--- src/rtl/acc_cpu_pkg.sv ---
// Shared definitions for the accumulator CPU core:
// opcodes, sequencer states and flag bit positions.
package acc_cpu_pkg;

    localparam logic [3:0] OP_NOP = 4'h0;
    localparam logic [3:0] OP_LDI = 4'h1;
    localparam logic [3:0] OP_LD  = 4'h2;
    localparam logic [3:0] OP_ST  = 4'h3;
    localparam logic [3:0] OP_JMP = 4'h4;
    localparam logic [3:0] OP_JZ  = 4'h5;
    localparam logic [3:0] OP_JC  = 4'h6;
    localparam logic [3:0] OP_OUT = 4'h7;
    localparam logic [3:0] OP_ADD = 4'h8;
    localparam logic [3:0] OP_SUB = 4'h9;
    localparam logic [3:0] OP_AND = 4'hA;
    localparam logic [3:0] OP_OR  = 4'hB;
    localparam logic [3:0] OP_XOR = 4'hC;
    localparam logic [3:0] OP_NOT = 4'hD;
    localparam logic [3:0] OP_SHL = 4'hE;
    localparam logic [3:0] OP_SHR = 4'hF;

    typedef enum logic [1:0] {
        ST_FETCH = 2'd0,
        ST_EXEC  = 2'd1,
        ST_MEM   = 2'd2
    } state_t;

    localparam int FLAG_Z = 0;
    localparam int FLAG_C = 1;

    function automatic logic is_mem_op(input logic [3:0] op);
        return (op == OP_LD) || (op == OP_ST) ||
               ((op >= OP_ADD) && (op <= OP_XOR));
    endfunction

endpackage

--- src/rtl/acc_cpu_core_alu.sv ---
// Combinational ALU: result plus carry/zero for the accumulator ops.
// Any non-ALU opcode passes b through, which is how LD sets Z.
module alu_w
    import acc_cpu_pkg::*;
#(
    parameter int DW = 8
) (
    input  logic [3:0]    op,
    input  logic [DW-1:0] a,
    input  logic [DW-1:0] b,
    output logic [DW-1:0] result,
    output logic          c,
    output logic          z
);

    logic [DW:0] sum;

    always_comb begin
        sum    = {1'b0, a} + {1'b0, b};
        result = b;
        c      = 1'b0;
        case (op)
            OP_ADD: {c, result} = sum;
            OP_SUB: begin
                result = a - b;
                c      = (a < b);
            end
            OP_AND: result = a & b;
            OP_OR:  result = a | b;
            OP_XOR: result = a ^ b;
            OP_NOT: result = ~a;
            OP_SHL: begin
                result = {a[DW-2:0], 1'b0};
                c      = a[DW-1];
            end
            OP_SHR: begin
                result = {1'b0, a[DW-1:1]};
                c      = a[0];
            end
            default: ;
        endcase
        z = (result == '0);
    end

endmodule

--- src/rtl/acc_cpu_core.sv ---
// Accumulator CPU core: FETCH/EXEC/MEM sequencer with registered
// request strobes, IR, pc, acc, {C,Z} flags and the OUT register.
module acc_cpu_core
    import acc_cpu_pkg::*;
#(
    parameter int DW = 8,
    parameter int AW = 12
) (
    input  logic            clk,
    input  logic            rst_n,
    output logic            imem_req,
    output logic [AW-1:0]   imem_addr,
    input  logic            imem_ack,
    input  logic [AW+3:0]   imem_rdata,
    output logic            dmem_req,
    output logic            dmem_we,
    output logic [AW-1:0]   dmem_addr,
    output logic [DW-1:0]   dmem_wdata,
    input  logic            dmem_ack,
    input  logic [DW-1:0]   dmem_rdata,
    output logic [DW-1:0]   out_data,
    output logic            out_valid,
    output logic [AW-1:0]   dbg_pc,
    output logic [DW-1:0]   dbg_acc,
    output logic [1:0]      dbg_flags,
    output logic [1:0]      dbg_state
);

    localparam int IW = 4 + AW;

    state_t          state;
    logic [IW-1:0]   ir;
    logic [AW-1:0]   pc;
    logic [DW-1:0]   acc;
    logic [1:0]      flags;

    logic [3:0]      op;
    logic [AW-1:0]   arg;
    logic [DW-1:0]   imm;
    logic [DW-1:0]   alu_res;
    logic            alu_c;
    logic            alu_z;

    assign op  = ir[IW-1:AW];
    assign arg = ir[AW-1:0];
    assign imm = arg[DW-1:0];

    // Operand b is the memory word; only sampled when dmem_ack is high.
    alu_w #(.DW(DW)) u_alu (
        .op     (op),
        .a      (acc),
        .b      (dmem_rdata),
        .result (alu_res),
        .c      (alu_c),
        .z      (alu_z)
    );

    assign imem_addr  = pc;
    assign dmem_we    = dmem_req && (op == OP_ST);
    assign dmem_addr  = arg;
    assign dmem_wdata = acc;

    assign dbg_pc    = pc;
    assign dbg_acc   = acc;
    assign dbg_flags = flags;
    assign dbg_state = state;

    always_ff @(posedge clk) begin
        if (!rst_n) begin
            state     <= ST_FETCH;
            ir        <= '0;
            pc        <= '0;
            acc       <= '0;
            flags     <= '0;
            out_data  <= '0;
            out_valid <= 1'b0;
            imem_req  <= 1'b0;
            dmem_req  <= 1'b0;
        end else begin
            out_valid <= 1'b0;
            case (state)
                ST_FETCH: begin
                    imem_req <= 1'b1;
                    if (imem_req && imem_ack) begin
                        ir       <= imem_rdata;
                        pc       <= pc + AW'(1);
                        imem_req <= 1'b0;
                        state    <= ST_EXEC;
                    end
                end
                ST_EXEC: begin
                    state    <= ST_FETCH;
                    imem_req <= 1'b1;
                    unique case (1'b1)
                        is_mem_op(op): begin
                            state    <= ST_MEM;
                            imem_req <= 1'b0;
                            dmem_req <= 1'b1;
                        end
                        op == OP_LDI: begin
                            acc           <= imm;
                            flags[FLAG_Z] <= (imm == '0);
                        end
                        op == OP_JMP: pc <= arg;
                        op == OP_JZ:
                            if (flags[FLAG_Z]) pc <= arg;
                        op == OP_JC:
                            if (flags[FLAG_C]) pc <= arg;
                        op == OP_OUT: begin
                            out_data  <= acc;
                            out_valid <= 1'b1;
                        end
                        op >= OP_NOT: begin
                            acc   <= alu_res;
                            flags <= {alu_c, alu_z};
                        end
                        default: ;
                    endcase
                end
                ST_MEM: begin
                    if (dmem_req && dmem_ack) begin
                        dmem_req <= 1'b0;
                        imem_req <= 1'b1;
                        state    <= ST_FETCH;
                        if (op == OP_LD) begin
                            acc           <= dmem_rdata;
                            flags[FLAG_Z] <= alu_z;
                        end else if (op != OP_ST) begin
                            acc   <= alu_res;
                            flags <= {alu_c, alu_z};
                        end
                    end
                end
                default: state <= ST_FETCH;
            endcase
        end
    end

endmodule

--- config.mk ---
export PLATFORM = ihp-sg13g2
export DESIGN_NAME = acc_cpu_core
export DESIGN_NICKNAME = d
export VERILOG_FILES = /design/src/rtl/acc_cpu_pkg.sv /design/src/rtl/acc_cpu_core_alu.sv /design/src/rtl/acc_cpu_core.sv
export SDC_FILE = /design/constraint.sdc
export NUM_CORES = 1
export LEC_CHECK = 0
export BUFFER_PORTS_ARGS = -buffer_cell sg13g2_buf_2
export CAP_MARGIN = 20
export CORE_UTILIZATION = 55
export CTS_CLUSTER_SIZE = 8
export DETAILED_ROUTE_END_ITERATION = 10
export GPL_ROUTABILITY_DRIVEN = 0
export HOLD_SLACK_MARGIN = 0.03
export PLACE_DENSITY = 0.8
export SYNTH_ARGS = -nofsm -noshare
export SYNTH_HDL_FRONTEND = slang
export SYNTH_SLANG_ARGS = --single-unit
--- constraint.sdc ---
create_clock -name clk -period 2.08 [get_ports clk]
set_clock_uncertainty 0.05 [all_clocks]
set_input_delay 0.624 -clock clk [delete_from_list [all_inputs] [get_ports clk]]
set_output_delay 0.624 -clock clk [all_outputs]
set_load 0.005 [all_outputs]
==> impl_metrics.yaml, run 1 <==
floorplan:
  die_w_um: 155
  taps: 0
  die_height_um: 155
  coreArea_um2: 14000
  rows: 31
  start_util_pct: 56.5
  pin_count: 96
  die_area_um2: 24000
sta:
  slew_headroom_pct: 87.1
  tightest_slew_ns: 0.324
  rsz0062_at_grt: "no"
  fin_tns_setup_ns: 0
  min_period_over_period_pct: 94.8
  fin_crit_ns: 1.97
  drv_fanout: 0
  hold_viol: 0
  fmax_mhz: 507
  maxSlewViolCount: 0
  finalSetupViolations: 0
cells_and_area:
  regArea_um2: 2500
  fillers: 787
  multi_input_comb_area_um2: 4450
  drive_gt1_share_pct: 15.7
  num_antenna_cells: 0
  fin_cells: 781
  finalNetCount: 806
  area_growth_pct: 14.5
critical_path:
  critical-path-slowest-cell: "nor4_1"
  cp.required_ns: 2.15
  crit_chain: "buf_2 -> nor2b_2 -> buf_1 -> a21oi_1 -> buf_1 -> a21oi_1 -> nor3_1 -> o21ai_1 -> nand3_1 -> nor4_1 -> nand4_1 -> o21ai_1"
  cp_num_buf_inv: 3
  cp-start-kind: "primary input"
  critPathMaxStageDelay_ns: 0.22
  crit_path_max_fanout: 4
  crit_path_end_kind: "flip-flop"
  crit_family: "simple AND/OR/NAND/NOR gates"
  criticalPathCategory: "primary input to flip-flop"
  arrival_ns: 2.04
cts:
  cts.repair.resized: 0
  cts_tree: "built"
  cts.sinks: 51
  clkSlewWorstSetupHoldPaths_ns: 0.06
  root_buffer: "buf_4"
  numCtsBuffers: 9
  cts_max_path_buffers: 2
  h-tree-depth: 3
  hold_buffers: 0
  insertion_delay_ns: 0.24
  cts_setup_buffers: 0
run_status:
  outcome: "complete, no violations"
route:
  drc: 0
  firstDrtPassIters: 4
  vias_per_cell: 6.25
  drt_iter0_drc: 382
  vias: 4881
  ant_nets: 0
  wire_per_inst_um: 24.2
  routed_wl_um: 18900
logic_synthesis:
  synth_ff_type: "dfrbpq_1"
  synth-seq-cells: 51
  synth_cell_types: 38
  synth_warnings: 1
  avgSynthCellArea_um2: 12.6
  ys_seq_area_share_pct: 31.6
  post-synth-top-area-fraction_pct: 31.6
  netlist.top_cell.by_area: "dfrbpq_1"
  netlist_instances: 630
  netlist_area_um2: 7920
  synth.top_cells.by_area: "dfrbpq_1 32%, o21ai_1 9.3%, a21oi_1 6.9%"
power_and_ir_drop:
  pwr-share-comb_pct: 12.1
  power.leakage_uw: 0.342
  p_seq_share_pct: 68.0
  clkPwrFrac_pct: 20.0
  p_sw_uw: 398
  power_density_nw_per_um2: 221
  p_int_uw: 1610
  vdd_drop_max_mv: 4.86
  swShare_pct: 19.8
global_route:
  grt_pass1_wl_um: 29900
  grt.overflow.total: 0
  grt_util_all_layers_pct: 10.6
  grt_pass1_vias: 4707
  grt_max_degree: 9
  grt_antenna_before_repair: 0
worst_hold_path:
  worstHoldPathType: "flip-flop to flip-flop"
placement:
  hpwl_um: 15600
  dpl.cell_count: 767
  portBuffers: 95
flow_run:
  cap_violations: 0
## cell usage after synthesis (6+ instances only)
cell      count
o21ai_1      81
nand2_1      68
buf_1        65
a21oi_1      60
dfrbpq_1     51
nor2_1       39
nand2b_1     31
a22oi_1      29
inv_1        20
and2_1       18
nor3_1       18
nand3_1      17
buf_2        15
a221oi_1     13
nor2b_1      13
a21o_1       12
or2_1        11
xor2_1        7
buf_4         6
mux2_1        6
nand4_1       6
## flip-flops by register name (all words and copies together) (netlist names)
name / flops
ir: 16
dbg_pc: 12
dmem_req: 1
dbg_flags: 2
dbg_acc: 8
dbg_state: 2
imem_req: 1
out_valid: 1
out_data: 8
## per-layer routing
layer	vias to the layer above	track usage [%]	routed length [µm]	part of all wire, %
Metal5	-	0	21	0.11
Metal4	10	0.229	1150	6.1
Metal3	244	16.9	8470	45
Metal2	2195	26.6	9290	49
Metal1	2432	-	-	-
## through the flow
step | hold WS, ns | instance area (µm²) | worst slack, ns | utilization [%] | total power, µW
after floorplan | 0.240 | 8280 | 0.118 | - | 1550
after global placement | 0.242 | 8910 | -0.114 | 63.6 | 1610
after detailed placement | 0.253 | 8910 | -0.105 | 63.6 | 1620
after CTS | 0.268 | 9060 | 0.149 | 64.7 | 2010
after global routing | 0.280 | 9060 | 0.0219 | 64.7 | 2080
final | 0.264 | 9060 | 0.107 | 64.7 | 2010
## cells in the final DEF, fill, tap and decap left out, types with 4 or more instances in the layout
cell type	netlist	final
a221oi_1	13	13
o21ai_1	81	81
a21oi_1	60	60
nand3_1	17	17
buf_2	15	102
tiehi	1	51
nand2_1	68	68
buf_1	65	77
inv_1	20	25
a22oi_1	29	29
nand2b_1	31	31
a21o_1	12	12
dfrbpq_1	51	51
or2_1	11	11
xor2_1	7	7
nor2b_1	13	13
and2_1	18	18
nand4_1	6	6
xnor2_1	5	5
and3_1	5	5
mux2_1	6	6
buf_4	6	9
nor2_1	39	39
nor3_1	18	18
or3_1	4	4
nor4_1	5	5
## worst min-delay path: cells and delay by family, from the launching register on
kind / cells / cell delay, ns
and+or+nand+nor: 1 / 0.04
DFF: 1 / 0.18
AOI/OAI and AO/OA: 1 / 0.06
## cell families after synthesis
family,Yosys count,synth area share [%]
AND/OR/NAND/NOR,253,28.1
AO/OA/AOI/OAI,195,24.4
buffers and inverters,112,12.2
flip-flops,51,31.6
XOR/XNOR,12,2.20
multiplexers,6,1.38
other,1,0.0917
## worst paths after layout
path,cells past startpoint,slack [ns],from,to
hold / removal,2,0.26,out_data[2],out_data[2]
hold reg to reg,2,0.26,out_data[2],out_data[2]
setup reg to reg,9,0.17,ir[12],dbg_flags[0]
setup / recovery,12,0.11,dmem_rdata[0],dbg_flags[0]
## area by class of cell
cell class                      instances  share of cell area [%]
Multi-Input combinational cell        466                    49.0
Sequential cell                        51                    27.6
Timing Repair Buffer                  179                    16.4
Tie cell                               51                    4.08
Clock buffer                            9                    1.44
Inverter                               20                    1.20
Clock inverter                          5                   0.300
## power groups by stage
stage / logic (µW) / registers, µW / clock network [µW]
after global placement: 228 / 1380 / 0
after global routing: 269 / 1360 / 443
final: 242 / 1360 / 401
after detailed placement: 235 / 1380 / 0
after CTS: 236 / 1360 / 406
after floorplan: 172 / 1370 / 0
(Power assumes the default switching activity.)
==> inputs of run 2 (changes only) <==
REMOVE_ABC_BUFFERS = 1   (was unset)
==> run 2 against run 1 <==
Final area fell by 0.36%. Routed wire length down 1.7%. Non-clock buffer count shrank 4. Hold slack got worse by 0.00068 ns. Global-route usage shrank 0.083 points. Core utilization is 0.23 points lower. Cell count shrank 0.51%. Via count is 1.1% lower. First-iteration DRC count decreased by 6.3%. Total power is 0.43% lower. Die area unchanged.
==> impl_metrics.yaml, run 2 (synthesis results as in run 1) <==
global_route:
  grt_max_degree: 9
  grt_pass1_vias: 4680
  grt_use_metal2_pct: 27.2
  grt.overflow.total: 0
  grt_util_metal3_pct: 15.9
  grt_busiest_layer: "Metal2"
  grt_antenna_before_repair: 0
  grt_pass1_wl_um: 30000
  grt_util_all_layers_pct: 10.6
  grt_util_metal4_pct: 0.514
cells_and_area:
  area_growth_pct: 14.1
  fillers: 778
  final_util_pct: 64.5
  top_register: "ir"
  drive_gt1_share_pct: 15.6
  fin_cells: 777
  finalNetCount: 802
  num_antenna_cells: 0
  largest_reg_flops: 16
  final_common_cell: "buf_2"
  final_cell_mix: "100 x buf_2, 81 x o21ai_1, 75 x buf_1, 68 x nand2_1, 60 x a21oi_1"
sta:
  hold_viol: 0
  min_period_over_period_pct: 95.9
  rsz0062_at_grt: "no"
  tightest_slew_ns: 0.353
  slew_headroom_pct: 85.9
  drv_fanout: 0
  fin_ws_ns: 0.0856
  fin_tns_setup_ns: 0
  fin_crit_ns: 1.99
  fmax_mhz: 501
  maxSlewViolCount: 0
  finalSetupViolations: 0
route:
  vias_per_cell: 6.21
  routed_wl_um: 18600
  wl_metal3_um: 8040
  firstDrtPassIters: 4
  drc: 0
  vias: 4828
  metal4_length_um: 1240
  wire_per_inst_um: 24.0
  ant_nets: 0
  drt_iter0_drc: 358
  metal2Wirelength_um: 9320
placement:
  hpwl_um: 15100
  dpl.cell_count: 763
  place_ws_ns: -0.121
  portBuffers: 95
critical_path:
  crit_path_end_kind: "flip-flop"
  crit_path_max_fanout: 7
  arrival_ns: 2.04
  cp.required_ns: 2.13
  cp-start-kind: "primary input"
  criticalPathCategory: "primary input to flip-flop"
floorplan:
  taps: 0
  rows: 31
  start_util_pct: 56.5
  die_w_um: 155
  die_height_um: 155
  die_area_um2: 24000
  coreArea_um2: 14000
  pin_count: 96
cts:
  cts.sinks: 51
  insertion_delay_ns: 0.23
  root_buffer: "buf_4"
  cts_setup_buffers: 0
  hold_buffers: 0
  h-tree-depth: 3
  cts_tree: "built"
  numCtsBuffers: 9
  clkSlewWorstSetupHoldPaths_ns: 0.05
  cts.repair.resized: 0
  cts_max_path_buffers: 2
power_and_ir_drop:
  power.leakage_uw: 0.344
  vdd_drop_max_mv: 5.07
  power_density_nw_per_um2: 221
flow_run:
  cap_violations: 0
run_status:
  outcome: "complete, no violations"
worst_hold_path:
  worstHoldPathType: "flip-flop to flip-flop"
==> run 2: routing by layer <==
layer   up-vias  share of wire, %
Metal1     2417                 -
Metal4        2               6.6
Metal2     2170                50
Metal3      239                43
Metal5        -             0.064
==> run 2: worst max-delay path, stage by stage <==
cell and delay [ns]:
buf_2 0.07, buf_2 0.11, nand2b_2 0.13, a21oi_1 0.19, or3_1 0.14, o21ai_1 0.04
a221oi_1 0.11, nand3_1 0.14, nor4_1 0.21, nand4_1 0.16, o21ai_1 0.11
==> run 2: area by class of cell <==
type | count | area (µm²) | area share, %
Timing Repair Buffer | 175 | 1450 | 16.1
Multi-Input combinational cell | 466 | 4450 | 49.2
Sequential cell | 51 | 2500 | 27.7
Inverter | 20 | 109 | 1.21
Tie cell | 51 | 370 | 4.10
Clock inverter | 5 | 27.2 | 0.301
Clock buffer | 9 | 131 | 1.45
==> run 2: worst paths after layout <==
kind,from,endpoint,slack [ns],depth (start not counted)
worst max-delay path,dmem_rdata[1],dbg_flags[0],0.09,11
worst min-delay path,out_data[6],out_data[6],0.26,2
worst max register to register,ir[13],dbg_acc[3],0.19,11
worst min register to register,out_data[6],out_data[6],0.26,2
==> run 2: through the flow <==
step | total power, µW | cell area, µm² | hold slack [ns]
floorplan | 1510 | 7420 | 0.242
global placement | 1610 | 8870 | 0.243
detailed placement | 1620 | 8870 | 0.249
CTS | 2000 | 9030 | 0.265
global route | 2070 | 9030 | 0.291
finish | 2000 | 9030 | 0.263
==> run 2: where the power goes <==
group	internal, µW	switching [µW]
Sequential	1350	19.0
Clock	167	224
Combinational	94.6	146
==> inputs of run 3 (changes only) <==
PLACE_DENSITY = 0.82   (was 0.8)
SKIP_CTS_REPAIR_TIMING = 1   (was unset)
clock period = 1.96 ns   (was 2.08 ns; I/O delays follow)
==> run 3 against run 2 <==
Hold slack worse by 0.0035 ns. Setup slack worse by 0.029 ns. Global-route usage up 0.34 points. Count of clock-buffer cells in the layout unchanged. Cell count up 1.3%. Highest routed layer unchanged.
==> impl_metrics.yaml, run 3 (synthesis results as in run 1) <==
sta:
  hold_slack_ns: 0.260
  min_period_over_period_pct: 97.1
  rsz0062_at_grt: "yes"
  fin_crit_ns: 1.90
  fmax_mhz: 525
  maxSlewViolCount: 0
  tightest_slew_ns: 0.345
  finalSetupViolations: 0
  hold_viol: 0
  slew_headroom_pct: 86.2
  drv_fanout: 0
route:
  vias_per_cell: 6.27
  drc: 0
  routed_wl_um: 19300
  vias: 4932
  wire_per_inst_um: 24.5
  firstDrtPassIters: 4
  drt_iter0_drc: 340
  ant_nets: 0
critical_path:
  r2r_cells: 10
  crit_chain: "buf_2 -> nor2b_2 -> a22oi_1 -> nand4_1 -> buf_2 -> a221oi_1 -> nor3_1 -> xor2_1 -> a221oi_1 -> nand4_1 -> o21ai_1"
  crit_path_end_kind: "flip-flop"
  reg2reg_setup_slack_ns: 0.12
  timing.rr.start: "dbg_acc[1]"
  cp-start-kind: "primary input"
  crit_family: "compound AO/OA/AOI/OAI gates"
  cp.required_ns: 2.02
  critical-path-slowest-cell: "a221oi_1"
  cp_num_buf_inv: 2
  arrival_ns: 1.96
  timing.rr.end: "dbg_flags[0]"
  criticalPathCategory: "primary input to flip-flop"
  critPathMaxStageDelay_ns: 0.22
  crit_path_max_fanout: 6
floorplan:
  die_area_um2: 24000
  coreArea_um2: 14000
  die_w_um: 155
  die_height_um: 155
  start_util_pct: 56.5
  pin_count: 96
  taps: 0
  rows: 31
global_route:
  grt.overflow.total: 0
  grt_util_all_layers_pct: 10.9
  grt_max_degree: 9
  grt_pass1_vias: 4793
  grt_antenna_before_repair: 0
  grt_pass1_wl_um: 30600
cts:
  cts_max_path_buffers: 2
  cts_tree: "built"
  numCtsBuffers: 9
  root_buffer: "buf_4"
  h-tree-depth: 3
  clkSlewWorstSetupHoldPaths_ns: 0.05
  insertion_delay_ns: 0.24
  cts.sinks: 51
worst_hold_path:
  worstHoldPathType: "flip-flop to flip-flop"
  whs_path_depth: 2
  holdCritStartpoint: "out_data[0]"
  min_to: "out_data[0]"
flow_run:
  cap_violations: 0
cells_and_area:
  top_register: "ir"
  num_antenna_cells: 0
  area_growth_pct: 15.2
  largest_reg_flops: 16
  final_common_cell: "buf_2"
  finalNetCount: 812
  final_cell_mix: "105 x buf_2, 81 x o21ai_1, 80 x buf_1, 68 x nand2_1, 59 x a21oi_1"
  drive_gt1_share_pct: 16.1
power_and_ir_drop:
  vdd_drop_max_mv: 2.40
  power_density_nw_per_um2: 233
  power.leakage_uw: 0.339
  total_power_uw: 2130
placement:
  hpwl_um: 15600
  portBuffers: 95
run_status:
  outcome: "complete, no violations"
run 3: cell types whose count changed in the layout (fill, tap and decap cells not counted), sizes merged:
cell	previous run	this run
buf	184	194
run 3: worst max path at each step:
stage	end	cells past startpoint	start
6_report	dbg_flags[0]	11	dmem_rdata[1]
5_1_grt	dbg_flags[0]	10	dmem_rdata[1]
4_1_cts	dbg_flags[0]	10	dmem_rdata[2]
3_5_place_dp	dbg_flags[0]	10	dmem_rdata[2]
3_3_place_gp	dbg_flags[0]	11	dmem_rdata[1]
2_1_floorplan	dbg_pc[10]	6	imem_ack
run 3: worst reg2reg max path: stages (launching register included):
cell and delay, ns:
dfrbpq_1 0.30, buf_2 0.18, nand2b_2 0.09, a21oi_1 0.12, a22oi_1 0.08, and2_1 0.10
o21ai_1 0.11, nand4_1 0.23, nor4_1 0.21, nand4_1 0.15, o21ai_1 0.10
run 3: final cells by class:
type,count,area (µm²)
clock inverter,5,27.2
multi-input combinational,466,4450
clock buffer,9,131
timing repair buffer,185,1530
sequential,51,2500
inverter,20,109
tie,51,370
fill,787,4890
run 3: per-stage QoR:
step	instance area [µm²]	util, %	setup WS (ns)	TNS, ns	std cells
floorplan	7420	-	-0.355	-4.93	588
global placement	8940	63.9	-0.134	-0.364	772
detailed placement	8940	63.9	-0.185	-0.799	772
CTS	9100	65.0	0.0648	0	786
global route	9120	65.1	-0.0162	-0.0162	787
finish	9120	65.1	0.0561	0	787
run 3: report_power, final:
group	switching (µW)	internal [µW]	total [µW]
clock network	238	177	416
logic	159	102	262
registers	19.4	1430	1450
total	416	1710	2130
run 3: routing by layer:
metal | vias up | wire, µm | global-route usage [%]
Metal5 | - | 28 | 0
Metal4 | 4 | 1200 | 0.210
Metal3 | 249 | 8370 | 16.8
Metal2 | 2239 | 9690 | 27.9
Metal1 | 2440 | - | -
